**config.mk**
```make
export PLATFORM = ihp-sg13g2
export DESIGN_NAME = string_gen
export DESIGN_NICKNAME = d
export VERILOG_FILES = /design/src/rtl/string_gen.sv
export SDC_FILE = /design/constraint.sdc
export NUM_CORES = 1
export LEC_CHECK = 0
export BUFFER_PORTS_ARGS = -buffer_cell sg13g2_buf_2
export CAP_MARGIN = 10
export CELL_PAD_IN_SITES_DETAIL_PLACEMENT = 0
export CELL_PAD_IN_SITES_GLOBAL_PLACEMENT = 2
export CORE_ASPECT_RATIO = 1.5
export CORE_UTILIZATION = 37
export DETAILED_ROUTE_END_ITERATION = 7
export GPL_ROUTABILITY_DRIVEN = 0
export HOLD_SLACK_MARGIN = 0.1
export PLACE_DENSITY = 0.77
export SYNTH_ARGS = -nofsm -noshare
export SYNTH_HDL_FRONTEND = slang
export SYNTH_SLANG_ARGS = --single-unit
```
**constraint.sdc**
```tcl
create_clock -name clk -period 1.7 [get_ports clk]
set_input_delay 0.085 -clock clk [delete_from_list [all_inputs] [get_ports clk]]
set_output_delay 0.085 -clock clk [all_outputs]
set_load 0.01 [all_outputs]
```
**src/rtl/string_gen.sv**
```systemverilog
`default_nettype none
// string_gen: emits "D s D s ... D" ASCII streams over a valid/ready handshake.
// Revision 1.0
module string_gen #(
   parameter int LEN_W = 8
) (
   input  logic             clk,
   input  logic             clr_n,
   input  logic             start,
   input  logic [LEN_W-1:0] len,
   input  logic [3:0]       seed,
   input  logic [7:0]       sep,
   input  logic             out_ready,
   output logic [7:0]       out_char,
   output logic             out_valid,
   output logic             busy,
   output logic             done,
   output logic             err
);

   typedef enum logic [1:0] {
      IDLE  = 2'd0,
      DIGIT = 2'd1,
      SEP   = 2'd2,
      DONE  = 2'd3
   } state_t;

   state_t           state;
   logic [LEN_W-1:0] remaining;
   logic [3:0]       digit;
   logic [7:0]       sep_q;

   logic             xfer;
   logic             bad_start;
   logic [3:0]       digit_inc;

   assign xfer      = out_valid & out_ready;
   assign bad_start = (len == '0) || (seed > 4'd9) || ((sep >= 8'h30) && (sep <= 8'h39));
   assign digit_inc = (digit == 4'd9) ? 4'd0 : digit + 4'd1;

   always_ff @(posedge clk or negedge clr_n) begin
      if (!clr_n) begin
         state     <= IDLE;
         remaining <= '0;
         digit     <= 4'd0;
         sep_q     <= 8'h00;
         out_char  <= 8'h00;
         out_valid <= 1'b0;
         busy      <= 1'b0;
         done      <= 1'b0;
         err       <= 1'b0;
      end else begin
         // done/err are single-cycle pulses unless re-armed below
         done <= 1'b0;
         err  <= 1'b0;
         case (state)
            IDLE: begin
               if (start) begin
                  if (bad_start) begin
                     err <= 1'b1;
                  end else begin
                     state     <= DIGIT;
                     remaining <= len;
                     digit     <= seed;
                     sep_q     <= sep;
                     out_char  <= 8'h30 + {4'h0, seed};
                     out_valid <= 1'b1;
                     busy      <= 1'b1;
                  end
               end
            end
            DIGIT: begin
               if (xfer) begin
                  if (remaining == {{(LEN_W-1){1'b0}}, 1'b1}) begin
                     state     <= DONE;
                     out_valid <= 1'b0;
                     busy      <= 1'b0;
                     done      <= 1'b1;
                  end else begin
                     state     <= SEP;
                     out_char  <= sep_q;
                     remaining <= remaining - 1'b1;
                  end
               end
            end
            SEP: begin
               if (xfer) begin
                  state    <= DIGIT;
                  digit    <= digit_inc;
                  out_char <= 8'h30 + {4'h0, digit_inc};
               end
            end
            DONE: begin
               state <= IDLE;
            end
            default: begin
               state <= IDLE;
            end
         endcase
      end
   end

endmodule
`default_nettype wire
```
Yosys cells after proc, flatten, opt, wreduce, memory -nomap -nowiden
Cells that the tools add are included.
Widths: inputs -> output; s select.
{ "op_classes": {"n_eq_ne": 11, "mux": 33, "order_cmp": 3, "shifts": 0, "bitwise": 2, "addsub": 4, "mul": 0, "n_div": 0, "n_reduce_logical": 14} }
{ "ops": {"columns": ["cell", "n"], "rows": [
  ["$mux 8", 9],
  ["$pmux 8 s3", 1],
  ["$mux 4", 4],
  ["$pmux 8 s2", 1],
  ["$add 6x4->7 const A", 2],
  ["$ne 2x2->1 const B", 6],
  ["$mux 1", 11],
  ["$reduce_and 5->1", 2],
  ["$eq 8x1->1 const B", 1],
  ["$ge 8x6->1 const B", 1],
  ["$le 8x6->1 const B", 1],
  ["$logic_not 8->1", 1],
  ["$mux 2", 4],
  ["$pmux 2 s4", 1],
  ["$pmux 4 s2", 1],
  ["$reduce_and 4->1", 2],
  ["$sub 8x1->8 const B", 1],
  ["$reduce_and 6->1", 1],
  ["$add 4x1->4 const B", 1],
  ["$eq 2x2->1 const B", 2],
  ["$eq 4x4->1 const B", 1],
  ["$gt 4x4->1 const B", 1],
  ["$reduce_bool 2->1", 2],
  ["$reduce_and 3->1", 1],
  ["other kinds (8)", 9]
]} }
{ "word_totals": {"out_inout_bits": 12, "memories": 0, "rom_bits": 0, "ram_bits": 0, "latchBits": 0, "wordCells": 75, "reg_bits": 33} }

Longest topological paths before layout
Gate-level depths: netlist (run 1).
{ "depth": {"ltp_word": 6, "ltp_mapped": 7, "ltp_nobuf": 5} }

Worst setup path after synthesis (run 1)
No wires, ideal clock.
{ "synth_timing": {"kind": "reg2reg", "from": "register remaining[4]", "to": "register out_char[0]", "setup_slack_ns": 0.462, "path_stages_with_launch": 6, "synth_period_minus_slack_ns": 1.238, "required_ns": 1.578, "path_buffers": 0, "t_arrival_ns": 1.116, "path_cell_list": "dfrbpq_1 -> nor4_2 -> and4_1 -> nor3_2 -> nor3_2 -> mux2_1"} }
{ "synth_via": {"elab_chain_len": 3} }
{ "synth_lines": {"columns": ["element", "line_no", "source"], "rows": [
  ["from (decl)", "29", "logic [LEN_W-1:0] remaining;"],
  ["from (signal assigned)", "63", "remaining <= len;"],
  ["from (signal assigned)", "82", "remaining <= remaining - 1'b1;"],
  ["$eq 8x1->1", "74", "if (remaining == {{(LEN_W-1){1'b0}}, 1'b1}) begin"],
  ["$ne 2x2->1 (no line)", null, null],
  ["$reduce_and 6->1 (no line)", null, null],
  ["to (signal assigned)", "66", "out_char <= 8'h30 + {4'h0, seed};"],
  ["to (signal assigned)", "81", "out_char <= sep_q;"],
  ["to (signal assigned)", "90", "out_char <= 8'h30 + {4'h0, digit_inc};"],
  ["to (decl)", "14", "output logic [7:0] out_char,"]
]} }
No other way between the ends.
A chain may end at the register's enable or synchronous reset.

Worst setup path in the final report (run 1)
{ "layout_timing": {"from": "input len[2]", "to": "register digit[2]"} }
{ "layout_via": {"elab_chain_len": 5} }
{ "layout_lines": {"columns": ["element", "line_no", "source"], "rows": [
  ["from (decl)", "10", "input logic [LEN_W-1:0] len,"],
  ["$logic_not 8->1", "38", "assign bad_start = (len == '0) || (seed > 4'd9) || ((sep >= 8'h30) && (sep <= 8'h39));"],
  ["$logic_or 1x1->1 (2 in a row)", "38", null],
  ["$ne 2x2->1 (no line)", null, null],
  ["$reduce_and 4->1 (no line)", null, null],
  ["to (signal assigned)", "89", "digit <= digit_inc;"],
  ["to (decl)", "30", "logic [3:0] digit;"]
]} }
No other way between the ends.

==> results of run 1 <==
power by group through the flow:
| stage | Sequential (mW) | Combinational [mW] | Clock (mW) |
|---|---|---|---|
| floorplan | 1.69 | 0.828 | 0 |
| global placement | 1.75 | 1.12 | 0 |
| detailed placement | 1.75 | 1.12 | 0 |
| CTS | 1.74 | 1.14 | 0.419 |
| global route | 1.78 | 1.28 | 0.451 |
| finish | 1.74 | 1.16 | 0.404 |
worst max-delay path: stages:
cell and delay, ps:
dlygate4sd3_1 360, buf_2 80, nor4_1 240, a22oi_1 210, and4_1 240, nor2_1 240
mux2_1 210
logic make-up after synthesis:
logic type,after synthesis,share of synthesized area (%)
and+or+nand+nor,72,20.3
xor gates and xnor gates,1,0.430
AOI/OAI and AO/OA,51,15.1
buffers and inverters,22,4.51
DFF,33,47.9
muxes,22,11.8
sequential cells by signal, summed over array words and instances, names as in the netlist:
| signal | flops |
|---|---|
| out_char | 8 |
| remaining | 8 |
| sep_q | 8 |
| digit | 4 |
| state | 2 |
| busy | 1 |
| done | 1 |
| err | 1 |
through the flow:
step           instances  instance area [µm²]  setup WS (ps)  hold WS [ps]  utilization (%)
6_report             271                 4120            128           115             47.0
3_5_place_dp         242                 3730            185           281             42.6
3_3_place_gp         242                 3730            226           275             42.6
2_1_floorplan        201                 3380            462           167                -
4_1_cts              270                 4100           44.7           100             46.7
5_1_grt              271                 4120           13.7           101             47.0
metal layers:
layer | share of wire (%) | global-route usage [%] | vias up
Metal1 | - | - | 882
Metal3 | 35 | 8.03 | 29
Metal2 | 62 | 17.4 | 744
Metal5 | 0 | 0 | -
Metal4 | 2.4 | 0 | 0
final timing paths:
check | depth (start not counted) | start | endpoint
min in group asynchronous | 2 | clr_n | sep_q[7]
min reg2reg | 2 | sep_q[6] | sep_q[6]
max in group asynchronous | 4 | clr_n | out_char[3]
max | 7 | len[2] | digit[2]
min | 3 | len[6] | remaining[6]
max reg2reg | 5 | remaining[4] | remaining[3]
cell type report:
class                   instances  area [µm²]
clock buffers                   9         131
clock inverters                 7        38.1
fillers                       537        4640
inverters                      10        54.4
multi-input cells             146        1610
flip-flops and latches         33        1620
repair buffers                 66         671
cell usage in the layout, fill, tap and decap left out:
| cell type | count |
|---|---|
| a21o_1 | 5 |
| a21oi_1 | 8 |
| a221oi_1 | 2 |
| a22oi_1 | 10 |
| and2_1 | 5 |
| and4_1 | 2 |
| buf_1 | 16 |
| buf_2 | 37 |
| buf_4 | 9 |
| buf_8 | 1 |
| dfrbpq_1 | 33 |
| dlygate4sd3_1 | 12 |
| inv_1 | 17 |
| mux2_1 | 22 |
| nand2_1 | 10 |
| nand2b_1 | 8 |
| nand3_1 | 7 |
| nand3b_1 | 1 |
| nand4_1 | 7 |
| nor2_1 | 12 |
| nor2b_1 | 7 |
| nor3_1 | 6 |
| nor3_2 | 2 |
| nor4_1 | 2 |
| nor4_2 | 2 |
| o21ai_1 | 26 |
| or2_1 | 1 |
| xnor2_1 | 1 |
what timing repair did:
action,in CTS,in global routing
setup buffers,0,1
hold endpoints to repair,13,0
setup endpoints to repair,0,8
hold buffers,12,0
==> metrics.txt, run 1 <==
CTS max path bufs 2; top cell type by total area after synthesis dfrbpq_1; DR iter-0 viols just under 80; io pins 36; R2R Setup Slk roughly 260 ps; initial antenna violation count 0; post-cts sizing count 0; Max FO, Critical Path 8; Die Y-Extent 152 µm; worst-margin pin slew 317 ps; # diodes 0; Final setup violation count 0; worst vdd ir around 7 mV; vias in the first global route between 1500 and 2000; Synth warnings 1; WL Metal3 between 2000 and 3000 µm; Rel. slew slack roughly 87%; final net count 290; RSZ-0062 raised after global routing no; P per Cell Area 801 nW/µm²; first-pass GRT wire length 11300 µm; total gr overflow 0; # clock sinks 33; most common cell in the netlist dfrbpq_1; internal power roughly 2.3 mW; Hold Crit Class primary input to flop; total track usage between 6 and 7%; drt pass-1 iters 4; max-fanout violation count 0; Mean Syn Cell Area 16.8 µm²; DP HPWL about 5600 µm; CP Capture Type flop; f_max between 600 and 700 MHz; reported net switching power roughly 970 µW; per-cell routed wire length 26.7 µm; total CTS buffers 9; DR vias/cell between 6 and 7; final hold vios 0; CTS Root Cell buf_4; Clock Skew approximately 6.5 ps; Leakage around 310 nW; Comb power frac between 30% and 40%; Chip Width approximately 110 µm; register area share after synthesis a little under half; Synth top cells by count dfrbpq_1 (33), o21ai_1 (26), mux2_1 (22); Area Overhead vs Synth 22.0%; Worst-path clk slew 40 ps; IO Port Bufs 35; Switching Fraction between 20% and 30%; die area 17200 µm²; antenna viol nets, final 0; type of the worst setup path primary input to flop; syn_nets about 230; max-cap violations 0; Critical Path Source Type primary input; Skew-Pair Late Insertion Delay between 200 and 250 ps; Pwr Total approximately 3.3 mW; sum of negative setup slack 0 ps; row count 30; crit path time final 1570 ps; H-tree depth 3; cell count after synthesis approximately 200; outcome completed; Post-synth top flop dfrbpq_1; share of cells above drive strength 1 a little under a fifth; WP data required roughly 1800 ps; Slew Viols, Final 0; n_taps 0; Synth area leaders dfrbpq_1 (48%), mux2_1 (12%), o21ai_1 (7.0%); Starting Density about two fifths; drt total wl about 7200 µm; DRC viols 0; synthesis-stage register bit count 33; area share of the largest cell type after synthesis a little under half; part of the cycle the worst path needs slightly above 90%; Netlist cell types 26; via count 1655; Post-Syn Area around 3400 µm²; WP data arrival around 1700 ps; pin count of the biggest net entering global routing 9; Core ar. about 8800 µm²; CTS tree built; Clk pwr share between 10% and 20%; Metal4 Wirelength around 170 µm; sequential share of power between 50% and 60%; WL Metal2 ~4500 µm
Power figures use the tool's default switching activity.
==> inputs of run 2 (changes only) <==
- REMOVE_ABC_BUFFERS: not set -> 1
==> run 2 against run 1 <==
  * Sequential power is essentially flat
  * Clock skew about the same
  * Hold slack worse by 2.3 ps
  * Final cell count is 0.74% higher
  * Utilization is 0.23 points higher
  * Fmax is 3.2% higher
  * Combinational power is essentially flat
  * Critical path depth did not move
  * Critical endpoint is now digit[1]
  * Largest power group unchanged
==> metrics.txt, run 2 (synthesis results as in run 1) <==
outcome completed; DP HPWL between 5000 and 6000 µm; Leakage a little over 300 nW; WL Metal2 approximately 4300 µm; Largest regs out_char (8), remaining (8), sep_q (8); WP data required about 1800 ps; Starting Density 38.5%; Rel. slew slack between 80% and 90%; share of cells above drive strength 1 around 18%; most common cell after layout, fill and taps aside buf_2; first-pass GRT wire length ~11000 µm; DRC viols 0; vias in the first global route approximately 1700; internal power ~2.3 mW; CP Capture Type flop; die area 17200 µm²; Clk pwr share ~12%; Max FO, Critical Path 7; Core ar. 8760 µm²; via count 1690; max-fanout violation count 0; total gr overflow 0; DP Area 3730 µm²; sum of negative setup slack 0 ps; IO Port Bufs 35; Final setup violation count 0; drt pass-1 iters 4; RSZ-0062 raised after global routing no; worst-margin pin slew 327 ps; # diodes 0; pin count of the biggest net entering global routing 9; n_taps 0; WL Metal3 about 2700 µm; Hold Crit Class primary input to flop; io pins 36; total track usage 6.13%; part of the cycle the worst path needs between 80% and 90%; RR Startpoint remaining[4]; Die Y-Extent between 150 and 200 µm; Metal4 Wirelength between 100 and 150 µm; Clock Skew 6.88 ps; CP Capture Point digit[1]; crit path time final about 1500 ps; H-tree depth 3; final hold vios 0; most frequent cells in the layout buf_2 (35), dfrbpq_1 (33), o21ai_1 (26), mux2_1 (22), buf_1 (19); worst vdd ir 10.9 mV; final net count between 200 and 300; Final Hold Slack 113 ps; initial antenna violation count 0; drt total wl just over 7000 µm; family with the most delay on the worst path simple AND/OR/NAND/NOR gates; Slew Viols, Final 0; Worst-path clk slew approximately 40 ps; Critical Path Source Type primary input; # clock sinks 33; Buf+Inv Stages, Crit Path 2; row count 30; Reg2Reg Depth 5; CP Depth 7; total CTS buffers 9; crit path launch sep[1]; max-cap violations 0; Comb power frac between 30% and 40%; reported net switching power approximately 960 µW; CTS max path bufs 2; WP data arrival roughly 1600 ps; DR iter-0 viols approximately 130; DR vias/cell ~6.2; antenna viol nets, final 0; R2R Setup Slk between 300 and 400 ps; placed cells about 240; fin area between 4000 and 5000 µm²; per-cell routed wire length ~26 µm; Skew-Pair Late Insertion Delay approximately 230 ps; P per Cell Area around 800 nW/µm²; Switching Fraction 29.2%; Area Overhead vs Synth 22.6%; sequential share of power 52.4%; Reg2Reg Capture Point remaining[3]; sequence of cells on the critical path dlygate4sd3_1 > buf_2 > o21ai_1 > nand4_1 > and4_1 > nor2_1 > mux2_1; CP max-delay cell dlygate4sd3_1; Filler Cells Inserted ~560; CTS tree built; Chip Width around 110 µm; final cell count without fillers roughly 270; f_max 656 MHz; CP peak stage delay 360 ps; type of the worst setup path primary input to flop; CTS Root Cell buf_4
==> run 2: cell types whose count changed in the layout (fill, tap and decap cells not counted), sizes merged <==
cell,before,now
buf,63,64
dlygate4sd3,12,13
==> run 2: how the worst min path moves through the flow <==
stage,start,end,slack [ps],cells after the start
after floorplan,start,err,170,2
after global placement,sep_q[6],sep_q[6],270,2
after detailed placement,clr_n,remaining[7],280,1
after CTS,len[3],remaining[3],100,3
after global routing,len[3],remaining[3],110,3
final,len[2],remaining[2],110,3
==> run 2: repair_timing <==
| item | CTS | global route |
|---|---|---|
| endpoints found under the setup margin | 0 | 6 |
| setup buffers | 0 | 1 |
| hold buffers | 12 | 1 |
| endpoints found under the hold margin | 12 | 1 |
| gates resized for setup | 0 | 0 |
==> run 2: power by group through the flow <==
stage	clock network, mW	registers, mW	logic, mW
6_report	0.407	1.73	1.16
5_1_grt	0.459	1.77	1.30
4_1_cts	0.421	1.74	1.14
3_5_place_dp	0	1.75	1.12
3_3_place_gp	0	1.75	1.12
2_1_floorplan	0	1.75	0.713
==> run 2: worst register-to-register path: cells and delay by family (launching register included) <==
| kind | cells | stage delay, ps |
|---|---|---|
| compound gates | 1 | 180 |
| flops | 1 | 220 |
| simple gates | 4 | 850 |
==> run 2: layout make-up <==
| class | instances | area, µm² | area share, % |
|---|---|---|---|
| Clock buffer | 9 | 131 | 3.16 |
| Sequential cell | 33 | 1620 | 39.1 |
| Multi-Input combinational cell | 146 | 1610 | 38.8 |
| Timing Repair Buffer | 68 | 691 | 16.7 |
| Clock inverter | 7 | 38.1 | 0.921 |
| Inverter | 10 | 54.4 | 1.32 |
==> run 2: through the flow <==
| step | setup slack (ps) | power (mW) | utilization (%) |
|---|---|---|---|
| 2_1_floorplan | 163 | 2.47 | - |
| 3_3_place_gp | 220 | 2.87 | 42.6 |
| 3_5_place_dp | 181 | 2.87 | 42.6 |
| 4_1_cts | 55.0 | 3.30 | 46.8 |
| 5_1_grt | 106 | 3.54 | 47.2 |
| 6_report | 177 | 3.30 | 47.2 |
==> run 2: metal layers <==
layer / vias up / GRT usage [%] / share of wire, %
Metal1: 894 / - / -
Metal4: 0 / 0 / 1.6
Metal3: 26 / 8.39 / 38
Metal5: - / 0 / 0
Metal2: 770 / 16.9 / 61
==> inputs of run 3 (changes only) <==
- CORE_MARGIN: not set -> 17
==> run 3 against run 2 <==
  * Sequential power about the same
  * First-iteration DRC count decreased by 32%
  * Largest cell class unchanged
  * Global-route usage up 0.091 points
  * Via count rose by 0.65%
  * Critical path type unchanged
==> metrics.txt, run 3 (synthesis results as in run 1) <==
outcome completed; DR vias/cell about 6.3; Worst-path clk slew around 40 ps; area of the multi-input gates roughly 1600 µm²; Critical Path Source Type primary input; CTS Root Cell buf_4; most frequent cells in the layout buf_2 (35), dfrbpq_1 (33), o21ai_1 (26), mux2_1 (22), buf_1 (19); # clock sinks 33; Clock Skew roughly 5.2 ps; row count 30; DRC viols 0; vias in the first global route between 1500 and 2000; type of the worst setup path primary input to flop; Reg2Reg Depth 5; Hold Crit Class primary input to flop; CTS max path bufs 2; die area approximately 17000 µm²; CP Capture Type flop; H-tree depth 3; first-pass GRT wire length 11200 µm; WL Metal3 around 2700 µm; crit path launch sep[1]; R2R Setup Slk 280 ps; antenna viol nets, final 0; final cell count without fillers around 270; part of the cycle the worst path needs ~90%; total gr overflow 0; DP HPWL 5560 µm; f_max between 600 and 700 MHz; RR Startpoint remaining[4]; IO Port Bufs 35; Worst Hold Path Cells 3; worst hold start len[4]; max-cap violations 0; Slew Viols, Final 0; P per Cell Area 807 nW/µm²; fin area 4110 µm²; worst-margin pin slew ~350 ps; WP data arrival ~1700 ps; n_taps 0; initial antenna violation count 0; Largest regs out_char (8), remaining (8), sep_q (8); CTS tree built; WL Metal2 ~4400 µm; Metal4 Wirelength ~160 µm; io pins 36; Starting Density between 30 and 40%; Pwr Total roughly 3.3 mW; Filler Cells Inserted 535; drt total wl around 7300 µm; sum of negative setup slack 0 ps; Max FO, Critical Path 8; Final Hold Slack about 120 ps; Rel. slew slack ~86%; Area Overhead vs Synth 21.6%; most common cell after layout, fill and taps aside buf_2; WP data required around 1800 ps; crit path time final approximately 1600 ps; Sequential cell area around 1600 µm²; RSZ-0062 raised after global routing no; Core ar. about 8800 µm²; DR iter-0 viols 91; # diodes 0; per-cell routed wire length between 20 and 30 µm; worst vdd ir 7.74 mV; drt pass-1 iters 4; pin count of the biggest net entering global routing 9; Skew-Pair Late Insertion Delay 220 ps; total track usage between 6 and 7%; Final setup violation count 0; share of cells above drive strength 1 a little under a fifth; DP Area 3730 µm²; Reg2Reg Capture Point remaining[3]; final net count 290; final hold vios 0; total CTS buffers 9; Chip Width approximately 110 µm; placed cells ~240; WHS Endpoint remaining[4]; via count ~1700; Die Y-Extent 151 µm; max-fanout violation count 0; Leakage between 300 and 400 nW
run 3: layer usage:
metal | share of wire [%] | global-route usage, % | up-vias
Metal2 | 61 | 18.4 | 789
Metal3 | 37 | 7.86 | 30
Metal1 | - | - | 882
Metal5 | 0 | 0 | -
Metal4 | 2.2 | 0 | 0
run 3: final cells by class:
cell class / count / share of cell area (%)
flip-flops and latches: 33 / 39.4
repair buffers: 66 / 16.0
clock buffers: 9 / 3.18
inverters: 10 / 1.33
multi-input cells: 146 / 39.2
clock inverters: 7 / 0.928
run 3: where the power goes:
group / internal (mW) / switching (mW)
Clock: 0.206 / 0.200
Sequential: 1.54 / 0.194
Combinational: 0.589 / 0.585
run 3: per-stage QoR:
step | util [%] | setup WS (ps)
finish | 46.9 | 142
global route | 46.9 | 40.4
CTS | 46.6 | 74.0
detailed placement | 42.6 | 197
global placement | 42.6 | 238
floorplan | - | 163
run 3: timing repair:
| action | CTS | global route |
|---|---|---|
| hold endpoints to repair | 14 | 0 |
| setup buffers | 0 | 1 |
| setup endpoints to repair | 0 | 8 |
| gates resized for setup | 0 | 0 |
| hold buffers | 11 | 0 |
run 3: worst max path at each step:
stage | endpoint | cells past startpoint
final | digit[2] | 7
after global routing | digit[2] | 7
after CTS | out_char[1] | 7
after detailed placement | out_char[1] | 6
after global placement | out_char[3] | 6
after floorplan | remaining[3] | 4
run 3: critical path, cell delays in order:
cell and delay, ps:
dlygate4sd3_1 370, buf_2 90, o21ai_1 100, nand4_1 300, and4_1 270, nor2_1 240, mux2_1 210
